[src/rtl/itch_pkg.sv]
// ==== itch_pkg : shared ITCH 5.0 type codes, type chars, frame lengths, encoder state | rev 1.0 ====
`default_nettype none

package itch_pkg;

  localparam logic [3:0] TYPE_ADD     = 4'd1;
  localparam logic [3:0] TYPE_CANCEL  = 4'd2;
  localparam logic [3:0] TYPE_DELETE  = 4'd3;
  localparam logic [3:0] TYPE_REPLACE = 4'd4;
  localparam logic [3:0] TYPE_EXEC    = 4'd5;
  localparam logic [3:0] TYPE_TRADE   = 4'd6;

  localparam logic [7:0] CHAR_ADD     = 8'h41;
  localparam logic [7:0] CHAR_CANCEL  = 8'h58;
  localparam logic [7:0] CHAR_DELETE  = 8'h44;
  localparam logic [7:0] CHAR_REPLACE = 8'h55;
  localparam logic [7:0] CHAR_EXEC    = 8'h45;
  localparam logic [7:0] CHAR_TRADE   = 8'h50;

  localparam logic [7:0] LEN_ADD      = 8'd36;
  localparam logic [7:0] LEN_CANCEL   = 8'd23;
  localparam logic [7:0] LEN_DELETE   = 8'd19;
  localparam logic [7:0] LEN_REPLACE  = 8'd35;
  localparam logic [7:0] LEN_EXEC     = 8'd31;
  localparam logic [7:0] LEN_TRADE    = 8'd44;

  // Widest frame (Trade) in bits; frames are packed left-aligned into this width.
  localparam int FULL_W = 352;

  typedef enum logic [1:0] {
    ST_IDLE = 2'd0,
    ST_SEND = 2'd1,
    ST_GAP  = 2'd2
  } enc_state_e;

endpackage

`default_nettype wire

[src/rtl/itch_frame_builder.sv]
// ==== itch_frame_builder : cmd fields -> left-aligned big-endian ITCH frame + length | rev 1.0 ====
`default_nettype none

module itch_frame_builder
  import itch_pkg::*;
#(
  parameter int MAX_LEN = 44
) (
  input  logic [3:0]           type_i,
  input  logic [15:0]          stock_locate_i,
  input  logic [15:0]          tracking_i,
  input  logic [47:0]          timestamp_i,
  input  logic [63:0]          order_ref_i,
  input  logic [63:0]          new_order_ref_i,
  input  logic [7:0]           side_i,
  input  logic [31:0]          shares_i,
  input  logic [31:0]          price_i,
  input  logic [63:0]          stock_symbol_i,
  input  logic [63:0]          match_id_i,
  output logic [MAX_LEN*8-1:0] frame_o,
  output logic [7:0]           len_o,
  output logic                 legal_o
);

  localparam int PAD_W = MAX_LEN*8 - FULL_W;

  logic [79:0]       w_common;
  logic [FULL_W-1:0] w_full;

  assign w_common = {stock_locate_i, tracking_i, timestamp_i};

  always_comb begin
    w_full  = '0;
    len_o   = '0;
    legal_o = 1'b1;
    case (type_i)
      TYPE_ADD: begin
        len_o  = LEN_ADD;
        w_full = {CHAR_ADD, w_common, order_ref_i, side_i, shares_i,
                  stock_symbol_i, price_i, 64'd0};
      end
      TYPE_CANCEL: begin
        len_o  = LEN_CANCEL;
        w_full = {CHAR_CANCEL, w_common, order_ref_i, shares_i, 168'd0};
      end
      TYPE_DELETE: begin
        len_o  = LEN_DELETE;
        w_full = {CHAR_DELETE, w_common, order_ref_i, 200'd0};
      end
      TYPE_REPLACE: begin
        len_o  = LEN_REPLACE;
        w_full = {CHAR_REPLACE, w_common, order_ref_i, new_order_ref_i,
                  shares_i, price_i, 72'd0};
      end
      TYPE_EXEC: begin
        len_o  = LEN_EXEC;
        w_full = {CHAR_EXEC, w_common, order_ref_i, shares_i, match_id_i, 104'd0};
      end
      TYPE_TRADE: begin
        len_o  = LEN_TRADE;
        w_full = {CHAR_TRADE, w_common, order_ref_i, side_i, shares_i,
                  stock_symbol_i, price_i, match_id_i};
      end
      default: legal_o = 1'b0;
    endcase
  end

  // MAX_LEN must be at least 44; any extra width is zero padding on the right.
  generate
    if (PAD_W == 0) begin : g_exact
      assign frame_o = w_full;
    end else begin : g_pad
      assign frame_o = {w_full, {PAD_W{1'b0}}};
    end
  endgenerate

endmodule

`default_nettype wire

[src/rtl/itch_message_encoder.sv]
// ==== itch_message_encoder : command -> ITCH 5.0 byte stream, 1 byte/cycle with backpressure | rev 1.0 ====
`default_nettype none

module itch_message_encoder
  import itch_pkg::*;
#(
  parameter int GAP_CYCLES = 1,
  parameter int MAX_LEN    = 44
) (
  input  logic        clk,
  input  logic        rst,
  input  logic        cmd_valid,
  output logic        cmd_ready,
  input  logic [3:0]  cmd_type,
  input  logic [15:0] cmd_stock_locate,
  input  logic [15:0] cmd_tracking,
  input  logic [47:0] cmd_timestamp,
  input  logic [63:0] cmd_order_ref,
  input  logic [63:0] cmd_new_order_ref,
  input  logic [7:0]  cmd_side,
  input  logic [31:0] cmd_shares,
  input  logic [31:0] cmd_price,
  input  logic [63:0] cmd_stock_symbol,
  input  logic [63:0] cmd_match_id,
  input  logic        out_ready,
  output logic [7:0]  byte_out,
  output logic        valid_out,
  output logic        sop_out,
  output logic        eop_out,
  output logic        cmd_err,
  output logic        busy
);

  localparam int         FW    = MAX_LEN * 8;
  localparam logic [3:0] GAP_N = 4'(GAP_CYCLES);

  enc_state_e    state_q, state_d;
  logic [FW-1:0] frame_q;
  logic [7:0]    byte_cnt_q;
  logic [7:0]    len_q;
  logic [3:0]    gap_cnt_q;
  logic          cmd_err_q;

  logic [FW-1:0] w_frame;
  logic [7:0]    w_len;
  logic          w_legal;
  logic          w_accept;
  logic          w_beat;
  logic          w_last;

  itch_frame_builder #(.MAX_LEN(MAX_LEN)) u_builder (
    .type_i          (cmd_type),
    .stock_locate_i  (cmd_stock_locate),
    .tracking_i      (cmd_tracking),
    .timestamp_i     (cmd_timestamp),
    .order_ref_i     (cmd_order_ref),
    .new_order_ref_i (cmd_new_order_ref),
    .side_i          (cmd_side),
    .shares_i        (cmd_shares),
    .price_i         (cmd_price),
    .stock_symbol_i  (cmd_stock_symbol),
    .match_id_i      (cmd_match_id),
    .frame_o         (w_frame),
    .len_o           (w_len),
    .legal_o         (w_legal)
  );

  assign cmd_ready = (state_q == ST_IDLE) && rst;
  assign w_accept  = cmd_valid && cmd_ready;
  assign w_beat    = (state_q == ST_SEND) && out_ready;
  assign w_last    = (byte_cnt_q == (len_q - 8'd1));

  always_ff @(posedge clk) begin
    if (!rst) state_q <= ST_IDLE;
    else      state_q <= state_d;
  end

  always_comb begin
    state_d = state_q;
    case (state_q)
      ST_IDLE: if (w_accept && w_legal) state_d = ST_SEND;
      ST_SEND: if (w_beat && w_last) state_d = (GAP_CYCLES == 0) ? ST_IDLE : ST_GAP;
      ST_GAP:  if (gap_cnt_q <= 4'd1) state_d = ST_IDLE;
      default: state_d = ST_IDLE;
    endcase
  end

  // Byte lane is always the MSB of the left-aligned frame; shifting exposes the next byte.
  always_comb begin
    byte_out  = '0;
    valid_out = 1'b0;
    sop_out   = 1'b0;
    eop_out   = 1'b0;
    if (state_q == ST_SEND) begin
      byte_out  = frame_q[FW-1 -: 8];
      valid_out = 1'b1;
      sop_out   = (byte_cnt_q == 8'd0);
      eop_out   = w_last;
    end
    busy    = (state_q != ST_IDLE);
    cmd_err = cmd_err_q;
  end

  always_ff @(posedge clk) begin
    if (!rst) begin
      frame_q    <= '0;
      byte_cnt_q <= '0;
      len_q      <= '0;
      gap_cnt_q  <= '0;
      cmd_err_q  <= 1'b0;
    end else begin
      cmd_err_q <= w_accept && !w_legal;
      if (w_accept && w_legal) begin
        frame_q    <= w_frame;
        byte_cnt_q <= 8'd0;
        len_q      <= w_len;
      end else if (w_beat) begin
        frame_q    <= frame_q << 8;
        byte_cnt_q <= byte_cnt_q + 8'd1;
      end
      if (state_q == ST_SEND) gap_cnt_q <= GAP_N;
      else if (state_q == ST_GAP) gap_cnt_q <= gap_cnt_q - 4'd1;
    end
  end

endmodule

`default_nettype wire

[config.mk]
export PLATFORM = ihp-sg13g2
export DESIGN_NAME = itch_message_encoder
export DESIGN_NICKNAME = d
export VERILOG_FILES = /design/src/rtl/itch_pkg.sv /design/src/rtl/itch_frame_builder.sv /design/src/rtl/itch_message_encoder.sv
export SDC_FILE = /design/constraint.sdc
export NUM_CORES = 1
export LEC_CHECK = 0
export CORE_ASPECT_RATIO = 1.2
export CORE_UTILIZATION = 41
export CTS_CLUSTER_SIZE = 7
export DETAILED_ROUTE_END_ITERATION = 6
export DONT_BUFFER_PORTS = 1
export GPL_TIMING_DRIVEN = 0
export HOLD_SLACK_MARGIN = 0.15
export SLEW_MARGIN = 20
export SYNTH_ARGS = -nofsm -noshare
export SYNTH_HDL_FRONTEND = slang
export SYNTH_SLANG_ARGS = --single-unit
[constraint.sdc]
create_clock -name clk -period 1.4 [get_ports clk]
set_input_delay 0.14 -clock clk [delete_from_list [all_inputs] [get_ports clk]]
set_output_delay 0.14 -clock clk [all_outputs]
set_load 0.02 [all_outputs]
[ihp-sg13g2_excerpts/config.mk]
# Excerpt of ihp-sg13g2/config.mk
# A value set with ?= is a default, which the design's own settings replace.
export DONT_USE_CELLS += \
sg13g2_lgcp_1 \
sg13g2_sighold \
sg13g2_slgcp_1 \
sg13g2_dfrbp_2
export MIN_ROUTING_LAYER    ?= Metal2
export MAX_ROUTING_LAYER    ?= Metal5
[ihp-sg13g2_excerpts/tech.lef]
# Excerpt of ihp-sg13g2/lef/sg13g2_tech.lef
LAYER Metal1
  TYPE ROUTING ;
  DIRECTION HORIZONTAL ;
  PITCH 0.42 ;
  WIDTH 0.16 ;
END Metal1
LAYER Metal2
  TYPE ROUTING ;
  DIRECTION VERTICAL ;
  PITCH 0.48 ;
  WIDTH 0.20 ;
END Metal2
LAYER Metal3
  TYPE ROUTING ;
  DIRECTION HORIZONTAL ;
  PITCH 0.42 ;
  WIDTH 0.20 ;
END Metal3
LAYER Metal4
  TYPE ROUTING ;
  DIRECTION VERTICAL ;
  PITCH 0.48 ;
  WIDTH 0.20 ;
END Metal4
LAYER Metal5
  TYPE ROUTING ;
  DIRECTION HORIZONTAL ;
  PITCH 0.42 ;
  WIDTH 0.20 ;
END Metal5
# Excerpt of ihp-sg13g2/lef/sg13g2_stdcell.lef
SITE CoreSite
  CLASS CORE ;
  SIZE 0.48 BY 3.78 ;
END CoreSite
[ihp-sg13g2_excerpts/setRC.tcl]
# Excerpt of ihp-sg13g2/setRC.tcl
# Resistance in kohm and capacitance in pF, per um of wire. Final timing uses extracted values instead.
set_layer_rc -layer Metal2 -resistance 2.53519E-03 -capacitance 1.69121E-04
set_layer_rc -layer Metal3 -resistance 1.54329E-03 -capacitance 1.82832E-04
set_layer_rc -layer Metal4 -resistance 6.31424E-04 -capacitance 1.66454E-04
set_layer_rc -layer Metal5 -resistance 6.84051E-04 -capacitance 8.57431E-05
set_wire_rc -signal -resistance 2.07259E-03 -capacitance 1.73072E-04
set_wire_rc -clock -resistance 2.48603E-03 -capacitance 1.44812E-04
[ihp-sg13g2_excerpts/cells.lib]
/* Parts of the Liberty data used for synthesis and timing (excerpt, values as in the source). It
   holds, for a selection of cell families, the type with the most instances after synthesis of the
   first run. It also covers part of the worst setup path after layout of the first run. Some of
   that path's arcs have their delay table, in full. Everything else is left out. */
/* ihp-sg13g2/lib/sg13g2_stdcell_typ_1p20V_25C.lib */
library (sg13g2_stdcell_typ_1p20V_25C) {
  delay_model : table_lookup;
  capacitive_load_unit (1,pf);
  leakage_power_unit : "1pW";
  time_unit : "1ns";
  voltage_unit : "1V";
  input_threshold_pct_fall : 50;
  input_threshold_pct_rise : 50;
  nom_temperature : 25;
  nom_voltage : 1.2;
  output_threshold_pct_fall : 50;
  output_threshold_pct_rise : 50;
  slew_lower_threshold_pct_fall : 20;
  slew_lower_threshold_pct_rise : 20;
  slew_upper_threshold_pct_fall : 80;
  slew_upper_threshold_pct_rise : 80;
  operating_conditions (sg13g2_stdcell_typ_1p20V_25C) {
    process : 1;
    temperature : 25;
    voltage : 1.2;
  }
  lu_table_template (TIMING_DELAY_7x7ds1) {
    variable_1 : input_net_transition;
    variable_2 : total_output_net_capacitance;
  }
  cell (sg13g2_a21oi_1) {
    area : 9.072;
    pin (Y) {
      direction : "output";
      function : "!((A1*A2)+B1)";
      timing () {
        related_pin : "A1";
        timing_sense : negative_unate;
        timing_type : combinational;
        cell_rise (TIMING_DELAY_7x7ds1) {
          index_1 ("0.0186, 0.0966, 0.174, 0.3294, 0.6408, 1.263, 2.5074");
          index_2 ("0.001, 0.0234, 0.039, 0.0648, 0.108, 0.18, 0.3");
          values ( \
            "0.0469102, 0.178703, 0.268736, 0.417645, 0.666346, 1.08112, 1.77306", \
            "0.0726478, 0.211162, 0.301619, 0.450773, 0.700058, 1.11469, 1.80719", \
            "0.0867366, 0.238452, 0.33006, 0.479457, 0.728737, 1.14493, 1.8359", \
            "0.104241, 0.286579, 0.384197, 0.536899, 0.787412, 1.20277, 1.8944", \
            "0.123357, 0.362764, 0.476565, 0.644055, 0.90416, 1.32262, 2.015", \
            "0.142695, 0.469674, 0.613915, 0.814119, 1.10644, 1.5496, 2.25152", \
            "0.167298, 0.610371, 0.806202, 1.06678, 1.42268, 1.93598, 2.69387" \
          );
        }
      }
    }
    pin (A1) {
      direction : "input";
      capacitance : 0.00301392;
    }
    pin (A2) {
      direction : "input";
      capacitance : 0.00304949;
    }
    pin (B1) {
      direction : "input";
      capacitance : 0.00287829;
    }
  }
  cell (sg13g2_a22oi_1) {
    area : 10.8486;
    cell_leakage_power : 138.865;
    pin (Y) {
      direction : "output";
      function : "!((A1*A2)+(B1*B2))";
    }
    pin (A1) {
      direction : "input";
      capacitance : 0.00310361;
    }
    pin (A2) {
      direction : "input";
      capacitance : 0.00309569;
    }
    pin (B1) {
      direction : "input";
      capacitance : 0.00303787;
    }
    pin (B2) {
      direction : "input";
      capacitance : 0.00301539;
    }
  }
  cell (sg13g2_dfrbpq_1) {
    area : 48.9888;
    cell_leakage_power : 510.516;
    pin (Q) {
      direction : "output";
      function : "IQ";
    }
    pin (CLK) {
      direction : "input";
      capacitance : 0.00276968;
    }
    pin (D) {
      direction : "input";
      capacitance : 0.00141962;
    }
    pin (RESET_B) {
      direction : "input";
      capacitance : 0.00508666;
    }
    ff (IQ,IQN) {
      clear : "RESET_B'";
      clocked_on : "CLK";
      next_state : "D";
    }
  }
  cell (sg13g2_dfrbpq_2) {
    area : 50.8032;
    pin (Q) {
      direction : "output";
      function : "IQ";
      timing () {
        related_pin : "CLK";
        timing_sense : non_unate;
        timing_type : rising_edge;
        cell_fall (TIMING_DELAY_7x7ds1) {
          index_1 ("0.0186, 0.0966, 0.174, 0.3294, 0.6408, 1.263, 2.5074");
          index_2 ("0.001, 0.0468, 0.078, 0.1296, 0.216, 0.36, 0.6");
          values ( \
            "0.166796, 0.229169, 0.264228, 0.321604, 0.417295, 0.576601, 0.841756", \
            "0.204373, 0.266674, 0.301771, 0.359087, 0.454836, 0.614001, 0.879566", \
            "0.229688, 0.291984, 0.327085, 0.384473, 0.480137, 0.639458, 0.904642", \
            "0.266348, 0.328652, 0.363775, 0.42114, 0.516847, 0.676008, 0.941281", \
            "0.317347, 0.379652, 0.414753, 0.472102, 0.567793, 0.727, 0.992259", \
            "0.386113, 0.448498, 0.483598, 0.540978, 0.636648, 0.795895, 1.06114", \
            "0.47277, 0.535037, 0.570129, 0.627507, 0.723248, 0.882508, 1.14765" \
          );
        }
      }
    }
    pin (CLK) {
      direction : "input";
      capacitance : 0.00277906;
    }
    pin (D) {
      direction : "input";
      capacitance : 0.00142328;
    }
    pin (RESET_B) {
      direction : "input";
      capacitance : 0.00513072;
    }
    ff (IQ,IQN) {
      clear : "RESET_B'";
      clocked_on : "CLK";
      next_state : "D";
    }
  }
  cell (sg13g2_inv_1) {
    area : 5.4432;
    cell_leakage_power : 63.0032;
    pin (Y) {
      direction : "output";
      function : "!(A)";
    }
    pin (A) {
      direction : "input";
      capacitance : 0.00286745;
    }
  }
  cell (sg13g2_nand2_1) {
    area : 7.2576;
    cell_leakage_power : 81.2456;
    pin (Y) {
      direction : "output";
      function : "!(A*B)";
    }
    pin (A) {
      direction : "input";
      capacitance : 0.00288593;
    }
    pin (B) {
      direction : "input";
      capacitance : 0.00297812;
    }
  }
  cell (sg13g2_o21ai_1) {
    area : 9.072;
    cell_leakage_power : 126.64;
    pin (Y) {
      direction : "output";
      function : "!((A1+A2)*B1)";
    }
    pin (A1) {
      direction : "input";
      capacitance : 0.00337155;
    }
    pin (A2) {
      direction : "input";
      capacitance : 0.0033406;
    }
    pin (B1) {
      direction : "input";
      capacitance : 0.00320963;
    }
  }
}
# --- After elaboration in Yosys (flattened, before gate mapping) ---
# Index checks and enable logic that the tools add are counted.
op_classes:
  n_addsub: 3
  magnitude_cmp: 1
  n_eq_ne: 12
  muxes: 15
  bitwise: 1
  n_reduce_logical: 16
ops:
  columns: ["operator", "count"]
  rows:
  - ["$pmux 351 s6", 1]
  - ["$mux 352", 2]
  - ["$pmux 6 s6", 1]
  - ["$eq 4x3->1 const B", 3]
  - ["$add 8x1->8 const B", 1]
  - ["$eq 4x2->1 const B", 2]
  - ["$eq 8x8->1", 1]
  - ["$logic_not 8->1", 1]
  - ["$mux 8", 1]
  - ["$sub 8x1->8 const B", 1]
  - ["$logic_and 1x1->1", 6]
  - ["$mux 1", 6]
  - ["$mux 2", 3]
  - ["$pmux 2 s3", 1]
  - ["$reduce_bool 2->1", 3]
  - ["$reduce_or 6->1", 1]
  - ["$eq 4x1->1 const B", 1]
  - ["$le 4x1->1 const B", 1]
  - ["$ne 2x2->1 const B", 2]
  - ["$reduce_or 2->1", 2]
  - ["$sub 4x1->4 const B", 1]
  - ["$reduce_and 3->1", 1]
  - ["$eq 2x1->1 const B", 1]
  - ["$eq 2x2->1 const B", 1]
  - ["other kinds (4)", 4]
word_totals:
  regBits: 375
  in_bits: 416
  out_inout_bits: 14
  wordCells: 55

# --- Longest topological paths before layout ---
# Gate-level depths: netlist of the first run.
logic_depth:
  word_depth: 6
  ltp_mapped: 11
  depth_no_buf: 5

# --- Cells and area by module ---
# From an unflattened synthesis of the first run, not the netlist that was laid out.
unflattened:
  cells_unflattened: 2808
  hier_area_um2: 42762.2
by_module_without_submodules:
  columns: ["mod", "n_inst", "cells_each", "area_per_inst_um2", "seq_area_each_um2"]
  rows:
  - ["itch_message_encoder", 1, 2033, 35619.6, 18370.8]
  - ["itch_frame_builder", 1, 775, 7142.6, 0.0]

# --- Worst setup path after synthesis of the first run ---
# Ideal clock, no wire load.
synth_path:
  path_type: "register -> register"
  start: "register state_q[1]"
  end: "register frame_q[100]"
  setup_time_ns: 0.126
  arrival_ns: 1.101
  t_required_ns: 1.274
  setup_slack_ns: 0.173
  stages_incl_launch_ff: 11
  n_path_buf: 5
  period_less_slack_ns: 1.227
  cell_sequence: "dfrbpq_1 -> buf_16 -> nor2_2 -> and4_1 -> buf_4 -> a21oi_1 -> buf_8 -> buf_16 -> buf_8 -> a22oi_1 -> a21oi_1"
synth_via:
  elab_chain_len: 5
  word_cells_on_any_way: 8
  cone_classes: "eq/ne (1); mux (1); reduce/logical (6)"
synth_lines:
  columns: ["item", "line", "source"]
  rows:
  - ["from (decl)", "itch_message_encoder.sv:37", "enc_state_e state_q, state_d;"]
  - ["from (signal assigned)", "itch_message_encoder.sv:75", "else state_q <= state_d;"]
  - ["$logic_not 2->1", "itch_message_encoder.sv:68", "assign cmd_ready = (state_q == ST_IDLE) && rst;"]
  - ["$logic_and 1x1->1", "itch_message_encoder.sv:68", null]
  - ["$logic_and 1x1->1", "itch_message_encoder.sv:69", "assign w_accept = cmd_valid && cmd_ready;"]
  - ["$logic_and 1x1->1", "itch_message_encoder.sv:113", "if (w_accept && w_legal) begin"]
  - ["$mux 352 / $reduce_bool 2->1 (equally long branches)", null, null]
  - ["to (signal assigned)", "itch_message_encoder.sv:114", "frame_q <= w_frame;"]
  - ["to (signal assigned)", "itch_message_encoder.sv:118", "frame_q <= frame_q << 8;"]
  - ["to (decl)", "itch_message_encoder.sv:38", "logic [FW-1:0] frame_q;"]
# Several ways; a longest one is shown, not always the timed one.
# A chain may end at the register's enable or synchronous reset.

# --- Final worst setup path of the first run ---
layout_path:
  start: "register state_q[0]"
  end: "register frame_q[291]"
# Same word-level chain as after synthesis.

# --- Cells and area after synthesis of the first run, for the excerpt's cell types ---
synth_cells_by_type:
  columns: ["lib_cell", "count", "total_area_um2"]
  rows:
  - ["a22oi_1", 414, 4491.3]
  - ["dfrbpq_1", 372, 18223.8]
  - ["a21oi_1", 247, 2240.8]
  - ["nand2_1", 231, 1676.5]
  - ["o21ai_1", 212, 1923.3]
  - ["inv_1", 145, 789.3]
  - ["types not in the excerpt (25)", 594, 6858.4]
  - ["all cells", 2215, 36203.4]

# --- Worst setup path after layout of the first run, arc by arc ---
# Extracted parasitics: loads include the wires, and delays are computed at the effective capacitance, not at the whole load.
layout_path_start:
  path_type: "register -> register"
  launch_clock_arrival_ns: 0.2890
layout_arcs:
  columns: ["lib_cell", "pins", "edge_in_out", "input_wire_delay_ns", "input_slew_ns", "load_pF", "arc_delay_ns"]
  rows:
  - ["dfrbpq_2", "CLK->Q", "rise->fall", 0.0000, 0.0255, 0.0270, 0.2053]
  - ["buf_16", "A->X", "fall->fall", 0.0003, 0.0538, 0.0168, 0.0827]
  - ["nor2_2", "B->Y", "fall->rise", 0.0002, 0.0204, 0.0129, 0.0680]
  - ["nand4_1", "A->Y", "rise->fall", 0.0001, 0.0685, 0.0154, 0.1921]
  - ["nor2_2", "A->Y", "fall->rise", 0.0002, 0.2137, 0.0118, 0.1226]
  - ["buf_2", "A->X", "rise->rise", 0.0002, 0.0846, 0.0347, 0.1395]
  - ["buf_16", "A->X", "rise->rise", 0.0008, 0.0807, 0.1507, 0.1151]
  - ["buf_16", "A->X", "rise->rise", 0.0006, 0.0515, 0.0234, 0.0763]
  - ["buf_16", "A->X", "rise->rise", 0.0003, 0.0212, 0.0642, 0.0694]
  - ["buf_8", "A->X", "rise->rise", 0.0006, 0.0290, 0.0228, 0.0692]
  - ["a22oi_1", "B1->Y", "rise->fall", 0.0009, 0.0248, 0.0101, 0.0794]
  - ["a21oi_1", "A1->Y", "fall->rise", 0.0002, 0.0872, 0.0147, 0.1536]
layout_path_end:
  arrival_ns: 1.6671
  t_required_ns: 1.5331
  setup_slack_ns: -0.1340

==> insert_results.sql, run 1 <==
INSERT INTO impl_metrics (metric_group, metric, value, unit) VALUES
('outcome', 'run_status', 'finished, violations left', ''),
('outcome', 'failed_checks', 'setup timing', ''),
('critical_path', 'worst-endpoint-arrival', '1.67', 'ns'),
('sta', 'fanout_violations', '0', ''),
('grt', 'maximum_number_of_pins_on_one_net_before_global_route_repair', '11', ''),
('cells_and_area', 'final_util', '67.3', '%'),
('cts', 'tritoncts', 'built', ''),
('detailed_routing', 'routed_wire_length_per_instance', '42.8', 'um'),
('cts', 'clkSlewWorstSetupHoldPaths', '0.03', 'ns'),
('placed_design', 'final_weighted_congestion_in_routability_driven_placement', '0.660', ''),
('power_and_ir_drop', 'worst_ir_drop_vdd', '0.00921', 'V'),
('floorplanning', 'die-height', '361', 'um'),
('cts', 'max-clock-path-buffers', '3', ''),
('placed_design', 'dpl.cell_count', '2787', ''),
('yosys', 'yosys_top_cell_by_area', 'sg13g2_dfrbpq_1', ''),
('power_and_ir_drop', 'pwr_density', '499', 'nW/um^2'),
('floorplanning', 'top_level_ports', '430', ''),
('detailed_routing', 'route.detailed.drc', '0', ''),
('sta', 'timing.max_slew.rel_slack', '87.0', '%'),
('yosys', 'syn_inst', '2215', ''),
('yosys', 'yosys_warnings', '1', ''),
('detailed_routing', 'detail_route.wirelength', '144000', 'um'),
('placed_design', 'place.port_buffers', '0', ''),
('sta', 'grt_setup_unrepaired', 'true', ''),
('critical_path', 'setup.worst_path.start', 'state_q[0]', ''),
('cells_and_area', 'area_overhead_vs_synth', '61.7', '%'),
('yosys', 'dominantRegCellSynth', 'sg13g2_dfrbpq_1', ''),
('sta', 'timing.final.crit_share', '110', '%'),
('sta', 'layout_setup_ws', '-0.134', 'ns'),
('critical_path', 'category_of_the_most_critical_setup_path', 'reg -> reg', ''),
('cells_and_area', 'final_nets', '3783', ''),
('yosys', 'postSynthAreaPerCell', '16.4', 'um^2'),
('cells_and_area', 'antennaDiodeCount', '0', ''),
('sta', 'post-route-min-period', '1.53', 'ns'),
('detailed_routing', 'postRouteAntennaNets', '0', ''),
('critical_path', 'r2r_start', 'state_q[0]', ''),
('critical_path', 'rr_worst_depth', '11', ''),
('cts', 'numCtsBuffers', '63', ''),
('critical_path', 'worstPathMaxFanout', '8', ''),
('run', 'max_cap_viol_count', '0', ''),
('yosys', 'synthTopCellsByCount', 'sg13g2_a22oi_1, sg13g2_dfrbpq_1, sg13g2_a21oi_1', ''),
('yosys', 'syn_area', '36200', 'um^2'),
('floorplanning', 'initial_core_utilization', '41.6', '%'),
('yosys', 'yosys.cell_count.top_type', 'sg13g2_a22oi_1', ''),
('grt', 'grt_first_pass_wirelength', '192000', 'um'),
('yosys', 'synth_top_area_share', '50.3', '%'),
('sta', 'fin_worst_skew', '0.00853', 'ns'),
('floorplanning', 'die_width', '306', 'um'),
('floorplanning', 'well_tap_count', '0', ''),
('yosys', 'area_contributors_post_synth', 'sg13g2_dfrbpq_1, sg13g2_a22oi_1, sg13g2_a21oi_1', ''),
('grt', 'gr_ovfl_total', '0', ''),
('power_and_ir_drop', 'total_power', '29200', 'uW'),
('placed_design', 'dpl_worst_slack', '-1.14', 'ns'),
('cells_and_area', 'finish.cell_count_without_fillers', '3369', ''),
('detailed_routing', 'dr_total_vias', '23300', ''),
('floorplanning', 'rows', '85', ''),
('detailed_routing', 'drt_iter0_markers', '2470', ''),
('cts', 'clk_latency', '0.30', 'ns'),
('critical_path', 'reg2reg_to', 'frame_q[291]', ''),
('cells_and_area', 'final_layout_size_suffix_gt1_share', '20.5', '%'),
('sta', 'finalSetupViolCount', '148', ''),
('placed_design', 'detailed_place.area', '40400', 'um^2'),
('critical_path', 'timing.critical_path.from_type', 'flop', ''),
('power_and_ir_drop', 'p_leak', '2.50', 'uW'),
('grt', 'via_count_of_the_first_global_routing_pass', '22100', ''),
('sta', 'timing_worst_slew_pin_value', '0.326', 'ns'),
('cts', 'clock_sink_count', '372', ''),
('cts', 'clockRootBuffer', 'sg13g2_buf_16', ''),
('floorplanning', 'core_area', '87000', 'um^2'),
('critical_path', 'cp-end-kind', 'flop', ''),
('min_path', 'hold_path_class', 'in -> reg', '');
==> layout make-up <==
class                           count  area (um^2)
Buffer                            195         4030
Clock buffer                       66         2990
Clock inverter                      1         5.44
Fill cell                        3518        28400
Inverter                          145          795
Multi-Input combinational cell   1471        15100
Sequential cell                   372        18200
Tie cell                          372         2700
Timing Repair Buffer              747        14700
==> cell families after synthesis <==
kind of cell	share of synthesized area, %
flip-flops	50.3
XOR/XNOR	0.601
buffers and inverters	11.1
multiplexers	0.200
AO/OA/AOI/OAI	26.6
other	0.0200
AND/OR/NAND/NOR	11.2
==> through the flow <==
step           hold WS, ns  TNS [ns]
2_1_floorplan        0.222         0
3_3_place_gp         0.255    -0.289
3_5_place_dp         0.250   -309.66
4_1_cts              0.152    -29.69
5_1_grt              0.133    -25.20
6_report             0.175     -4.56
==> timing repair <==
item                                    in CTS  in global routing
pin swaps                                  298                176
hold endpoints to repair                   354                  1
setup buffers                               87                 54
hold buffers                               409                  1
endpoints found under the setup margin     378                370
resized for setup                          724                215
==> critical path, stage by stage, from the launching register on <==
cell	delay [ns]
sg13g2_dfrbpq_2	0.21
sg13g2_buf_16	0.08
sg13g2_nor2_2	0.07
sg13g2_nand4_1	0.19
sg13g2_nor2_2	0.12
sg13g2_buf_2	0.14
sg13g2_buf_16	0.12
sg13g2_buf_16	0.08
sg13g2_buf_16	0.07
sg13g2_buf_8	0.07
sg13g2_a22oi_1	0.08
sg13g2_a21oi_1	0.15
==> where the power goes <==
part	switching (uW)	internal, uW
logic	1710	2200
clock network	3650	6850
registers	124	14700
total	5480	23800
==> metal layers <==
metal   up-vias  share of wire, %  routed length, um  track usage, %
Metal5        -              0.90               1300          0.0995
Metal2    11200                45              64300            36.7
Metal4      110                11              15700            2.03
Metal1    10100                 -                  -               -
Metal3     1927                44              63000            25.2
==> registers in the layout, summed over array words and instances (netlist names) <==
name	flops
cmd_err	1
len_q	5
frame_q	352
byte_cnt_q	8
state_q	2
gap_cnt_q	4
==> cell usage in the layout, fill, tap and decap left out, types with 2 or more instances in the layout <==
cell type and count:
sg13g2_dfrbpq_1 364, sg13g2_nor4_2 2, sg13g2_tiehi 372, sg13g2_nand2_2 130, sg13g2_nand3b_1 3, sg13g2_nand3_1 49
sg13g2_nand4_1 2, sg13g2_nor2_2 4, sg13g2_nor2b_1 4, sg13g2_a21oi_2 107, sg13g2_or2_1 65, sg13g2_dfrbpq_2 8
sg13g2_dlygate4sd3_1 410, sg13g2_buf_2 79, sg13g2_buf_1 170, sg13g2_mux2_1 4, sg13g2_nor3_2 2, sg13g2_buf_16 235
sg13g2_nor4_1 2, sg13g2_buf_4 29, sg13g2_buf_8 85, sg13g2_nand2_1 101, sg13g2_a221oi_1 3, sg13g2_nand2b_1 9
sg13g2_and2_1 34, sg13g2_and2_2 4, sg13g2_xnor2_1 7, sg13g2_and3_1 2, sg13g2_a21oi_1 140, sg13g2_o21ai_1 212
sg13g2_a21o_1 72, sg13g2_nor3_1 7, sg13g2_nor2_1 79, sg13g2_inv_1 145, sg13g2_a22oi_1 414, sg13g2_nor2b_2 3
sg13g2_xor2_1 8
==> worst min path at each step <==
stage / to / depth (start not counted) / from / slack, ns
finish: len_q[4] / 4 / cmd_type[0] / 0.17
detailed placement: cmd_err / 2 / cmd_valid / 0.25
CTS: frame_q[195] / 4 / cmd_new_order_ref[59] / 0.15
global placement: cmd_err / 2 / cmd_valid / 0.25
global route: frame_q[195] / 4 / cmd_new_order_ref[59] / 0.13
floorplan: cmd_err / 2 / cmd_valid / 0.22
Power figures use the tool's default switching activity.
==> inputs of run 2 (changes only) <==
==> constraint.sdc (replaced) <==
create_clock -name clk -period 1.4 [get_ports clk]
set_input_delay 0.28 -clock clk [delete_from_list [all_inputs] [get_ports clk]]
set_output_delay 0.28 -clock clk [all_outputs]
set_load 0.02 [all_outputs]
==> insert_results.sql, run 2 (same netlist as run 1, synthesis figures left out) <==
INSERT INTO impl_metrics (metric_group, metric, value, unit) VALUES
('detailed_routing', 'metal4_wirelength', '12500', 'um'),
('cells_and_area', 'finish.cell_count_without_fillers', '3151', ''),
('detailed_routing', 'drt_first_pass_iters', '5', ''),
('grt', 'gr_ovfl_total', '0', ''),
('critical_path', 'worst-r2r-setup-slack', '-0.14', 'ns'),
('outcome', 'failed_checks', 'setup timing', ''),
('run', 'max_cap_viol_count', '0', ''),
('placed_design', 'dpl_worst_slack', '-1.14', 'ns'),
('detailed_routing', 'dr_total_vias', '21900', ''),
('sta', 'setup-tns-final', '-11.39', 'ns'),
('placed_design', 'dp_hpwl', '95000', 'um'),
('critical_path', 'timing.critical_path.from_type', 'flop', ''),
('cts', 'numCtsBuffers', '63', ''),
('detailed_routing', 'postRouteAntennaNets', '0', ''),
('min_path', 'hold_path_class', 'in -> reg', ''),
('floorplanning', 'dieArea', '110000', 'um^2'),
('sta', 'finalSetupViolCount', '288', ''),
('floorplanning', 'initial_core_utilization', '41.6', '%'),
('critical_path', 'rr_worst_depth', '13', ''),
('cells_and_area', 'layout.cells.most_common_list', 'sg13g2_a22oi_1, sg13g2_tiehi, sg13g2_dfrbpq_1', ''),
('min_path', 'whs_path_depth', '2', ''),
('power_and_ir_drop', 'worst_ir_drop_vdd', '0.0126', 'V'),
('floorplanning', 'rows', '85', ''),
('critical_path', 'path_cells', 'nor4_2 > nand2b_1 > mux2_1 > nor4_2 > and2_2', ''),
('critical_path', 'required', '1.12', 'ns'),
('floorplanning', 'core_area', '87000', 'um^2'),
('detailed_routing', 'detail_route.wirelength', '135000', 'um'),
('sta', 'finalHoldViolCount', '0', ''),
('cells_and_area', 'reg.largest.list', 'frame_q (352), byte_cnt_q (8), len_q (5)', ''),
('cts', 'clock_sink_count', '372', ''),
('sta', 'timing.final.crit_share', '110', '%'),
('cells_and_area', 'design_area', '55500', 'um^2'),
('cts', 'clk_latency', '0.30', 'ns'),
('placed_design', 'detailed_place.area', '40400', 'um^2'),
('cts', 'clkSlewWorstSetupHoldPaths', '0.02', 'ns'),
('min_path', 'whs_endpoint', 'frame_q[33]', ''),
('critical_path', 'reg2reg_to', 'frame_q[179]', ''),
('cells_and_area', 'final_common_cell', 'sg13g2_a22oi_1', ''),
('grt', 'grt_first_pass_wirelength', '178000', 'um'),
('critical_path', 'critical_path_buf_inv_count', '0', ''),
('detailed_routing', 'viasPerCell', '6.94', ''),
('grt', 'maximum_number_of_pins_on_one_net_before_global_route_repair', '11', ''),
('sta', 'layout_setup_ws', '-0.135', 'ns'),
('sta', 'timing.max_slew.rel_slack', '86.5', '%'),
('sta', 'fmax', '651', 'MHz'),
('critical_path', 'worst-endpoint-arrival', '1.26', 'ns'),
('floorplanning', 'well_tap_count', '0', ''),
('cells_and_area', 'largest_register_ff_count', '352', ''),
('critical_path', 'worstPathMaxFanout', '4', ''),
('sta', 'timing_worst_slew_pin_value', '0.339', 'ns'),
('critical_path', 'cp_slowest_stage_delay', '0.20', 'ns'),
('cts', 'htreeDepth', '3', ''),
('cells_and_area', 'final_layout_size_suffix_gt1_share', '22.7', '%'),
('placed_design', 'dpl.cell_count', '2787', ''),
('grt', 'via_count_of_the_first_global_routing_pass', '20600', ''),
('placed_design', 'final_weighted_congestion_in_routability_driven_placement', '0.660', ''),
('power_and_ir_drop', 'pwr_density', '518', 'nW/um^2'),
('sta', 'fanout_violations', '0', ''),
('detailed_routing', 'route.metal3.wl', '62100', 'um'),
('outcome', 'run_status', 'finished, violations left', ''),
('detailed_routing', 'route.detailed.drc', '0', ''),
('critical_path', 'category_of_the_most_critical_setup_path', 'reg -> out', ''),
('min_path', 'launch_point_of_the_worst_hold_path', 'cmd_match_id[33]', ''),
('critical_path', 'worst_path_dominant_cell_family', 'simple AND/OR/NAND/NOR gates', ''),
('cells_and_area', 'seqCellArea', '18200', 'um^2'),
('detailed_routing', 'routed_wire_length_per_instance', '42.8', 'um'),
('cts', 'tritoncts', 'built', ''),
('critical_path', 'cpMaxStageDelayCell', 'sg13g2_dfrbpq_2', ''),
('power_and_ir_drop', 'p_leak', '2.60', 'uW'),
('detailed_routing', 'drt_iter0_markers', '2463', ''),
('grt', 'grt_antenna_before_repair', '0', ''),
('floorplanning', 'die-height', '361', 'um'),
('cts', 'max-clock-path-buffers', '3', ''),
('cells_and_area', 'area_overhead_vs_synth', '53.1', '%'),
('placed_design', 'place.port_buffers', '0', ''),
('cts', 'clockRootBuffer', 'sg13g2_buf_16', ''),
('floorplanning', 'die_width', '306', 'um'),
('detailed_routing', 'wirelength_metal2', '59400', 'um'),
('cells_and_area', 'multi_input_area', '15100', 'um^2'),
('critical_path', 'r2r_start', 'state_q[1]', ''),
('critical_path', 'cp-end-kind', 'output port', ''),
('critical_path', 'worst_path_most_repeated_cell', 'sg13g2_nor4_2', ''),
('cells_and_area', 'final_nets', '3562', ''),
('sta', 'grt_setup_unrepaired', 'true', ''),
('grt', 'total_routing_usage_gr', '14.6', '%'),
('cells_and_area', 'filler_cell_count', '3876', ''),
('floorplanning', 'top_level_ports', '430', ''),
('cells_and_area', 'registers.top_by_ff_count', 'frame_q', ''),
('sta', 'fin_worst_skew', '0.0130', 'ns'),
('sta', 'post-route-min-period', '1.54', 'ns'),
('power_and_ir_drop', 'total_power', '28700', 'uW'),
('sta', 'report.final.slew_viol_count', '0', '');
-- run 2: cell types whose count changed in the layout (fill, tap and decap cells not counted), moves of 2 or more --
cell and change:
sg13g2_and2_1 -8, sg13g2_and2_2 +8, sg13g2_antennanp +3, sg13g2_buf_1 -9, sg13g2_buf_16 +15, sg13g2_buf_2 +4, sg13g2_dlygate4sd3_1 -232, sg13g2_nand2_1 +5
sg13g2_nand2_2 -5, sg13g2_nor2_1 -2, sg13g2_nor2_2 +2
-- run 2: cell type report --
cell class | count | area share, %
antenna | 3 | 0.0294
buffer | 190 | 6.95
clock buffer | 66 | 5.40
clock inverter | 1 | 0.00982
inverter | 145 | 1.43
multi-input combinational | 1471 | 27.2
sequential | 372 | 32.9
tie | 372 | 4.87
timing repair buffer | 531 | 21.2
-- run 2: repair_timing --
item | 4_1_cts | 5_1_grt
hold buffers | 176 | 2
endpoints found under the hold margin | 177 | 2
endpoints found under the setup margin | 380 | 374
pin swaps | 246 | 266
resized for setup | 660 | 338
cloned | 0 | 0
setup buffers | 72 | 87
-- run 2: how the worst max path moves through the flow --
stage,from,endpoint,cells past startpoint
finish,len_q[2],eop_out,5
global route,len_q[2],eop_out,5
CTS,len_q[4],eop_out,5
detailed placement,cmd_type[2],frame_q[196],14
global placement,cmd_type[1],frame_q[164],10
floorplan,len_q[1],eop_out,6
-- run 2: per-stage QoR --
step / hold slack, ns / util, %
after floorplan: 0.269 / -
after global routing: 0.151 / 63.7
after global placement: 0.283 / 44.7
final: 0.171 / 63.8
after CTS: 0.151 / 59.7
after detailed placement: 0.285 / 46.4
-- run 2: worst register-to-register path: stages, from the launching register on --
cell,delay [ns]
sg13g2_dfrbpq_2,0.20
sg13g2_buf_16,0.08
sg13g2_nor2_2,0.08
sg13g2_nand4_1,0.21
sg13g2_nor2_2,0.14
sg13g2_buf_2,0.11
sg13g2_buf_8,0.08
sg13g2_buf_16,0.10
sg13g2_buf_16,0.08
sg13g2_buf_16,0.06
sg13g2_buf_16,0.06
sg13g2_buf_16,0.06
sg13g2_o21ai_1,0.06
sg13g2_o21ai_1,0.06
-- run 2: layer usage --
| metal | global-route usage [%] | share of wire, % |
|---|---|---|
| Metal2 | 32.8 | 44 |
| Metal3 | 24.8 | 46 |
| Metal4 | 1.10 | 9.3 |
| Metal5 | 0.227 | 0.66 |
-- run 2: where the power goes --
group,switching (uW),internal [uW]
combinational,1530,1900
sequential,122,14700
clock,3600,6850
total,5250,23500
